File: src/rtl/seg_display_pkg.sv
// Shared constants and helpers for the seven-segment scan controller.
package seg_display_pkg;

    // Widest display supported by the anode helper below.
    localparam int MAX_DIGITS = 32;

    // Decimal point line level when the point is dark (active-low).
    localparam logic DP_OFF = 1'b1;

    // Counter/index width for a modulo-n count: clog2(n), at least 1 bit.
    function automatic int idx_width(input int n);
        return (n <= 2) ? 1 : $clog2(n);
    endfunction

    // All-ones anode mask for n digits (every digit dark); callers truncate to their width.
    function automatic logic [MAX_DIGITS-1:0] anode_off(input int n);
        logic [MAX_DIGITS-1:0] mask;
        mask = '0;
        for (int i = 0; i < MAX_DIGITS; i++) begin
            if (i < n) begin
                mask[i] = 1'b1;
            end
        end
        return mask;
    endfunction

endpackage

File: src/rtl/refresh_tick_gen.sv
// Modulo-REFRESH_COUNT slot counter; slot_tick marks the last cycle of each slot.
module refresh_tick_gen
    import seg_display_pkg::*;
#(
    parameter int REFRESH_COUNT = 12500,
    parameter int CNT_W         = idx_width(REFRESH_COUNT)
) (
    input  logic             clk,
    input  logic             reset,
    output logic             slot_tick,
    output logic [CNT_W-1:0] count
);

    localparam logic [CNT_W-1:0] LAST_COUNT = CNT_W'(REFRESH_COUNT - 1);

    assign slot_tick = (count == LAST_COUNT);

    // Free-running slot counter, wrapping to 0 after the tick cycle.
    always_ff @(posedge clk) begin
        if (reset) begin
            count <= '0;
        end else if (slot_tick) begin
            count <= '0;
        end else begin
            count <= count + CNT_W'(1);
        end
    end

endmodule

File: src/rtl/seg_display_scanner.sv
// Time-multiplexed scan controller for a common-anode multi-digit 7-segment display.
// Keeps a shadow copy of the display value and presents one nibble per slot to the decoder.
module seg_display_scanner
    import seg_display_pkg::*;
#(
    parameter int NUM_DIGITS    = 8,
    parameter int REFRESH_COUNT = 12500,
    parameter int GUARD_CYCLES  = 2
) (
    input  logic                               clk,
    input  logic                               reset,
    input  logic                               load,
    input  logic [4*NUM_DIGITS-1:0]            data_in,
    input  logic [NUM_DIGITS-1:0]              dp_in,
    input  logic [NUM_DIGITS-1:0]              digit_en,
    input  logic                               lzb,
    output logic [3:0]                         hex,
    output logic [NUM_DIGITS-1:0]              anode,
    output logic                               dp,
    output logic [idx_width(NUM_DIGITS)-1:0]   digit_idx
);

    localparam int IDX_W = idx_width(NUM_DIGITS);
    localparam int CNT_W = idx_width(REFRESH_COUNT);
    // NUM_DIGITS is limited to MAX_DIGITS by the width of the helper mask.
    localparam logic [NUM_DIGITS-1:0] ANODE_ALL = NUM_DIGITS'(anode_off(NUM_DIGITS));
    localparam logic [IDX_W-1:0]      LAST_IDX  = IDX_W'(NUM_DIGITS - 1);

    logic [CNT_W-1:0]        tick_count;
    logic                    slot_tick;
    logic [4*NUM_DIGITS-1:0] shadow_data;
    logic [NUM_DIGITS-1:0]   shadow_dp;
    logic [3:0]              cur_nibble;
    logic                    lead_zero;
    logic                    in_guard;
    logic                    dark;

    refresh_tick_gen #(
        .REFRESH_COUNT (REFRESH_COUNT),
        .CNT_W         (CNT_W)
    ) u_tick (
        .clk       (clk),
        .reset     (reset),
        .slot_tick (slot_tick),
        .count     (tick_count)
    );

    // Step to the next digit after the last cycle of each slot; explicit wrap keeps
    // non-power-of-two digit counts free of dead slots.
    always_ff @(posedge clk) begin
        if (reset) begin
            digit_idx <= '0;
        end else if (slot_tick) begin
            digit_idx <= (digit_idx == LAST_IDX) ? '0 : digit_idx + IDX_W'(1);
        end
    end

    // Shadow copy of the display value and decimal points, updated only on load.
    always_ff @(posedge clk) begin
        if (reset) begin
            shadow_data <= '0;
            shadow_dp   <= '0;
        end else if (load) begin
            shadow_data <= data_in;
            shadow_dp   <= dp_in;
        end
    end

    // Select the active nibble and decide whether the active digit stays dark.
    // Leading zeros: the active digit and every digit above it are zero; digit 0 is exempt.
    always_comb begin
        cur_nibble = shadow_data[{digit_idx, 2'b00} +: 4];
        lead_zero  = (digit_idx != '0) && ((shadow_data >> {digit_idx, 2'b00}) == '0);
        in_guard   = (tick_count < CNT_W'(GUARD_CYCLES));
        dark       = ~digit_en[digit_idx] | (lzb & lead_zero) | in_guard;
    end

    // Registered drive stage; a dark digit still presents its nibble to keep the decoder stable.
    always_ff @(posedge clk) begin
        if (reset) begin
            hex   <= 4'h0;
            anode <= ANODE_ALL;
            dp    <= DP_OFF;
        end else begin
            hex <= cur_nibble;
            if (dark) begin
                anode <= ANODE_ALL;
                dp    <= DP_OFF;
            end else begin
                anode <= ~(NUM_DIGITS'(1) << digit_idx);
                dp    <= ~shadow_dp[digit_idx];
            end
        end
    end

endmodule
File: config.mk
export PLATFORM = asap7
export DESIGN_NAME = seg_display_scanner
export DESIGN_NICKNAME = d
export VERILOG_FILES = /design/src/rtl/seg_display_pkg.sv /design/src/rtl/refresh_tick_gen.sv /design/src/rtl/seg_display_scanner.sv
export SDC_FILE = /design/constraint.sdc
export NUM_CORES = 1
export LEC_CHECK = 0
export BUFFER_PORTS_ARGS = -buffer_cell BUFx4_ASAP7_75t_R
export CORE_UTILIZATION = 40
export CORNER = BC
export DETAILED_ROUTE_END_ITERATION = 10
export GPL_TIMING_DRIVEN = 0
export RECOVER_POWER = 25
export SYNTH_ARGS = -nofsm -noshare
export SYNTH_HDL_FRONTEND = slang
export SYNTH_SLANG_ARGS = --single-unit
File: constraint.sdc
# times in ps, capacitances in fF
create_clock -name clk -period 370 [get_ports clk]
set_input_delay 55.5 -clock clk [delete_from_list [all_inputs] [get_ports clk]]
set_output_delay 55.5 -clock clk [all_outputs]
set_load 0.5 [all_outputs]
==> results of run 1 <==
final cells by class:
| type | count | area share, % |
|---|---|---|
| Clock inverter | 1 | 0.118 |
| Timing Repair Buffer | 67 | 11.0 |
| Buffer | 28 | 3.74 |
| Tap cell | 82 | 3.86 |
| Clock buffer | 14 | 3.18 |
| Multi-Input combinational cell | 261 | 42.8 |
| Sequential cell | 70 | 32.9 |
| Inverter | 33 | 2.38 |
state kept, by name, summed over array words and instances, names as in the netlist:
register / flops
dp: 1
digit_idx: 3
shadow_dp: 8
u_tick.count: 14
hex: 4
anode: 8
shadow_data: 32
metal layers:
metal / wire [um] / vias up / share of wire [%]
M7: 0 / - / 0
M6: 0 / 0 / 0
M4: 64 / 46 / 6.2
M5: 50 / 0 / 4.9
M3: 473 / 161 / 46
M2: 439 / 1898 / 43
M1: - / 1501 / -
how the worst max path moves through the flow:
stage                  endpoint       startpoint  depth (start not counted)  slack [ps]
6_report       u_tick.count[13]  u_tick.count[1]                          7         108
5_1_grt        u_tick.count[13]  u_tick.count[1]                          7         103
4_1_cts        u_tick.count[13]  u_tick.count[1]                          7         109
3_5_place_dp   u_tick.count[13]  u_tick.count[1]                          7         104
3_3_place_gp   u_tick.count[13]  u_tick.count[1]                          7         106
2_1_floorplan  u_tick.count[13]  u_tick.count[1]                          7         115
worst max-delay path, cell delays in order, from the launching register on:
cell and delay (ps):
DFFHQNx1 52, OR5x1 43, OR3x1 31, OR3x1 30
OR3x1 32, OR3x1 27, XOR2x2 26, AND2x4 13
power by group:
| group | internal (mW) | switching [mW] | leakage [nW] |
|---|---|---|---|
| Combinational | 0.0555 | 0.0333 | 29.7 |
| Sequential | 0.298 | 0.0140 | 11.0 |
| Clock | 0.138 | 0.100 | 1.73 |
| Total | 0.492 | 0.147 | 42.4 |
logic make-up (layout without fill, tap and decap cells):
group / count (synthesis) / after routing
and+or+nand+nor: 169 / 169
AOI/OAI and AO/OA: 87 / 87
DFF: 70 / 70
xor gates and xnor gates: 5 / 5
buffers and inverters: 61 / 143
cell usage after synthesis (2+ instances only):
library cell   n
OR5x1          4
AO32x1         5
AO221x1        3
OR3x1         10
AOI21x1       10
AND4x1         7
NAND2x1       68
NOR2x1         7
OA211x2       51
OAI21x1        2
BUFx2         23
INVx1         32
OR2x2          5
XNOR2x2        2
XOR2x2         3
OR4x1          3
BUFx6f         3
AO21x1         7
DFFHQNx1      70
NAND2x2        8
AND2x2        27
OA21x2         6
AND3x1        28
metrics by stage:
step                hold WS, ps  area, um^2
floorplan                  45.7        50.7
global route               18.0        62.0
global placement           47.3        59.9
CTS                        20.1        62.0
detailed placement         47.2        59.9
finish                     22.0        62.0
cells in the final DEF, fill, tap and decap left out, types with 8 or more instances in the layout:
master	synthesis	layout
NAND2x1	68	68
BUFx4	0	76
NAND2x2	8	8
OR3x1	10	10
AND2x2	27	27
INVx1	32	32
BUFx2	23	23
DFFHQNx1	70	70
AOI21x1	10	10
OA211x2	51	51
AND3x1	28	28
==> metrics.cfg, run 1 <==
[route]
vias_per_cell = 6.49
drt_pre_antenna_iters = 4
ant_nets = 0
drt_iter0_drc = 106
drc = 0
wl_per_cell_um = 1.85
vias = 3606
wl_um = 1030

[yosys]
synth_area_leader_cell = DFFHQNx1
synth_cell_types = 31
synthAdderAreaFrac_pct = 0
synthTopCellsByArea = DFFHQNx1 40%, NAND2x1 12%, OA211x2 12%
synth_fp_nets = 444
synth-warning-count = 1
synth_compound_area_share_pct = 19.8
syn-cell-area_um2 = 50.7
syn_inst = 392
synth_xor_area_share_pct = 1.58
synth_area_per_cell_um2 = 0.129
ys_seq_area_share_pct = 40.3
synth.top_cell.area_share_pct = 40.3
synth_comb_area_leader = simple AND/OR/NAND/NOR gates
ys.flop_type = DFFHQNx1
ys_ff_latch = 70
async_flop_share_pct = 0
yosys.area_share.simple_pct = 30.9

[floorplanning]
start_util_pct = 41.0
core_area_um2 = 124
dieArea_um2 = 176
ios = 68
fp.dieW_um = 13.3
core.rowCount = 41
die_h_um = 13.3

[clocking]
cts_root_buf = BUFx4
post_cts.repair.setup_buffers = 0
cts_buffers = 9
clockBufferDepth = 2
clock_latency_ps = 47
hold_buffers = 0
cts_max_level = 3
cts.sinks = 70
path_clk_slew_ps = 17
cts_tree = built
cts-resized-gates = 0

[global_routing]
grt_util_m2_pct = 17.8
use_m4_pct = 2.61
m3_usage_pct = 13.5
grt_overflow = 0
grt_pass1_wl_um = 1690
grt_pass1_vias = 3468
grt_usage_pct = 7.55
busiest_layer = M2
grt_max_degree = 12

[critical_path]
critPathCaptureType = flip-flop
cp_max_fo = 6
r2r-end = u_tick.count[13]
r2r_cells = 7
arrival_ps = 304
critPathKind = reg2reg
rrSetupSlack_ps = 108
start_kind = flip-flop
cp.required_ps = 412
r2r-start = u_tick.count[1]

[sta]
hold_viol_final = 0
setup_viol = 0
fin_crit_ps = 262
maxSlewHeadroom_pct = 86.9
fmax_ghz = 3.82
fin_ws_ps = 108
fin_skew_ps = 2.59
rsz0062_at_grt = false
period_share_pct = 70.8
finalSetupTns_ps = 0
drv_slew = 0
tightestPinTransition_ps = 41.9

[power_and_ir_drop]
p_per_area_mw_per_mm2 = 10300
p_leak_nw = 42.4
p_total_mw = 0.639
ir_drop_v = 0.00483

[hold_path]
hp-start = reset
timing.hold.worst_endpoint = digit_idx[2]
hp-class = in2reg
holdPathStages = 2

[cells_and_area]
seqCellArea_um2 = 20.4
n_fill_cell = 682
synthToLayoutAreaGrowth_pct = 22.2
final_net_count = 522
multi_input_area_um2 = 26.5
diodes = 0
layout-drive-gt1-share_pct = 45.1
fin_util_pct = 50.1
layout.cells.non_filler = 556

[run_status]
status = completed

[placement]
dp.cells = 541
dp_hpwl_um = 796
port_buffers = 67
gp_congestion = 0.608
place_ws_ps = 104

[job]
drv_cap = 0

(Power assumes the default switching activity.)
==> run 2, diff against run 1 <==
==> constraint.sdc (replaced) <==
# times in ps, capacitances in fF
create_clock -name clk -period 210 [get_ports clk]
set_input_delay 31.5 -clock clk [delete_from_list [all_inputs] [get_ports clk]]
set_output_delay 31.5 -clock clk [all_outputs]
set_load 0.5 [all_outputs]
==> run 2 against run 1 <==
Net effect:
- global-route usage is essentially flat
- largest cell class unchanged
- flip-flop and latch count unchanged
- maximum frequency increased by 8.2%
- design area is 2.7% higher
- register-to-register slack lost 140 ps
- final cell count rose by 2.5%
- sequential power grew 76%
- die area stayed put
- critical path depth up 3
- largest power group unchanged
- the run now ends with setup timing unresolved
==> metrics.cfg, run 2 (same netlist as run 1, synthesis figures left out) <==
[floorplanning]
ios = 68  ; unchanged
core.rowCount = 41  ; unchanged
die_h_um = 13.3  ; unchanged
fp.dieW_um = 13.3  ; unchanged
dieArea_um2 = 176  ; unchanged
core_area_um2 = 124  ; unchanged
start_util_pct = 41.0  ; unchanged

[job]
drv_cap = 0  ; unchanged

[route]
wl_per_cell_um = 1.87  ; +1.4%
drt_iter0_drc = 109  ; +2.8%
vias = 3728  ; +3.4%
ant_nets = 0  ; unchanged
drc = 0  ; unchanged
drt_pre_antenna_iters = 4  ; unchanged
wl_um = 1070  ; +4.0%
vias_per_cell = 6.54  ; +0.84%

[sta]
setup_viol = 10  ; +10
hold_viol_final = 0  ; unchanged
fin_crit_ps = 242  ; -19.8 ps
fin_skew_ps = 2.49  ; -0.0988 ps
rsz0062_at_grt = true
fmax_ghz = 4.13  ; +8.2%
tightestPinTransition_ps = 42.9  ; +1.00 ps
finalSetupTns_ps = -266  ; -266 ps
fin_ws_ps = -32.1  ; -140 ps
drv_slew = 0  ; unchanged
maxSlewHeadroom_pct = 86.6  ; -0.31 points
period_share_pct = 115  ; +44 points
fin_hold_ws_ps = 7.63  ; -14.4 ps

[cells_and_area]
layout.cells.non_filler = 570  ; +2.5%
n_fill_cell = 660  ; -3.2%
synthToLayoutAreaGrowth_pct = 25.6
fin_util_pct = 51.4  ; +1.4 points
final_common_cell = BUFx4
regMostFlops = shadow_data
multi_input_area_um2 = 26.6  ; +0.22%
final_net_count = 535  ; +2.5%
seqCellArea_um2 = 20.5  ; +0.21%
final_cell_mix = 76 x BUFx4, 67 x NAND2x1, 67 x DFFHQNx1, 51 x OA211x2, 32 x INVx1
layout-drive-gt1-share_pct = 47.5  ; +2.4 points
final_cell_area_um2 = 63.7  ; +2.7%
reg_top3 = shadow_data x32, u_tick.count x14
diodes = 0  ; unchanged
largest_register_ffs = 32  ; unchanged

[critical_path]
crit_slowest_cell = DFFHQNx1
r2r_cells = 10  ; +3
critPathBufInv = 3  ; +3
critical-path-max-stage-delay_ps = 42  ; -10 ps
cp.required_ps = 249  ; -162 ps
r2r-end = dp
rrSetupSlack_ps = -32  ; -140 ps
cp_max_fo = 8  ; +2
crit_path_cell_trace = BUFx6f -> BUFx12f -> NAND2x2 -> OA211x2 -> AO21x1 -> OA21x2 -> OR5x1 -> OR5x1 -> BUFx6f -> NAND2x2
r2r-start = digit_idx[0]
cp_top_family = simple AND/OR/NAND/NOR gates
arrival_ps = 282  ; -22 ps
critPathCaptureType = flip-flop
critPathKind = reg2reg
start_kind = flip-flop

[global_routing]
grt_overflow = 0  ; unchanged
grt_usage_pct = 7.59  ; +0.037 points
m3_usage_pct = 13.9  ; +0.45 points
grt_pass1_wl_um = 1710  ; +0.83%
grt_pass1_vias = 3581  ; +3.3%
use_m4_pct = 2.45  ; -0.16 points
grt_max_degree = 13  ; +1
busiest_layer = M2
grt_util_m2_pct = 17.5  ; -0.28 points

[placement]
port_buffers = 67  ; unchanged
place_ws_ps = -55.7  ; -160 ps
gp_congestion = 0.591  ; -2.7%
place_area_um2 = 60.0  ; about the same
dp_hpwl_um = 802  ; +0.75%
dp.cells = 541  ; unchanged

[clocking]
cts_buffers = 9  ; unchanged
clockBufferDepth = 2  ; unchanged
cts_tree = built
cts.sinks = 70  ; unchanged
cts_max_level = 3  ; unchanged
clock_latency_ps = 47  ; about the same
path_clk_slew_ps = 18  ; about the same
cts_root_buf = BUFx4

[hold_path]
timing.hold.worst_endpoint = shadow_data[1]
hp-class = in2reg
hp-start = data_in[1]
holdPathStages = 2  ; unchanged

[run_status]
violations = setup timing
status = complete, but fails checks

[power_and_ir_drop]
p_total_mw = 1.09  ; +71%
p_per_area_mw_per_mm2 = 17200  ; +66%
ir_drop_v = 0.00822  ; +70%
p_leak_nw = 45.2  ; +6.7%

## run 2: cell count changes in the layout (fill, tap and decap cells not counted)
| cell | delta |
|---|---|
| INVx5 | +2 |
| DFFHQNx1 | -3 |
| INVx3 | +1 |
| BUFx12f | +3 |
| NAND2x1 | -1 |
| BUFx6f | +1 |
| BUFx2 | -2 |
| BUFx12 | -2 |
| NAND2x2 | +1 |
| BUFx4f | +1 |
| BUFx3 | +10 |
| DFFHQNx2 | +3 |
## run 2: final cells by class
class,instances,area share [%]
clock buffers,12,2.36
flip-flops and latches,70,32.1
well taps,82,3.76
plain buffers,28,4.58
repair buffers,80,12.6
clock inverters,4,0.504
inverters,33,2.36
multi-input cells,261,41.7
## run 2: power by group
part	switching, mW	internal, mW	leakage, nW
logic	0.0627	0.102	32.7
registers	0.0224	0.526	11.1
clock network	0.192	0.189	1.46
## run 2: worst reg2reg max path, stage by stage (launching register included)
cell and delay, ps:
DFFHQNx1 42, BUFx6f 19, BUFx12f 17, NAND2x2 5
OA211x2 25, AO21x1 16, OA21x2 18, OR5x1 32
OR5x1 29, BUFx6f 22, NAND2x2 11
## run 2: layer usage
| layer | part of all wire [%] | routed length [um] | vias up |
|---|---|---|---|
| M5 | 4.2 | 45 | 0 |
| M6 | 0 | 0 | 0 |
| M7 | 0 | 0 | - |
| M2 | 42 | 447 | 1982 |
| M1 | - | - | 1528 |
| M4 | 7.3 | 78 | 47 |
| M3 | 46 | 496 | 171 |
## run 2: worst max path at each step
stage                    startpoint               end  cells past startpoint
floorplan           u_tick.count[0]  u_tick.count[13]                      7
global placement    u_tick.count[0]  u_tick.count[13]                      7
detailed placement  u_tick.count[0]  u_tick.count[13]                      7
CTS                    digit_idx[0]          anode[4]                     10
global route           digit_idx[0]                dp                      9
finish                 digit_idx[0]                dp                     10
## run 2: repair_timing
| item | 4_1_cts | 5_1_grt |
|---|---|---|
| endpoints found under the hold margin | 1 | 0 |
| resized for setup | 11 | 7 |
| endpoints found under the setup margin | 13 | 13 |
| pin swaps | 7 | 3 |
| setup buffers | 10 | 1 |
| hold buffers | 1 | 0 |
| gates cloned | 0 | 1 |
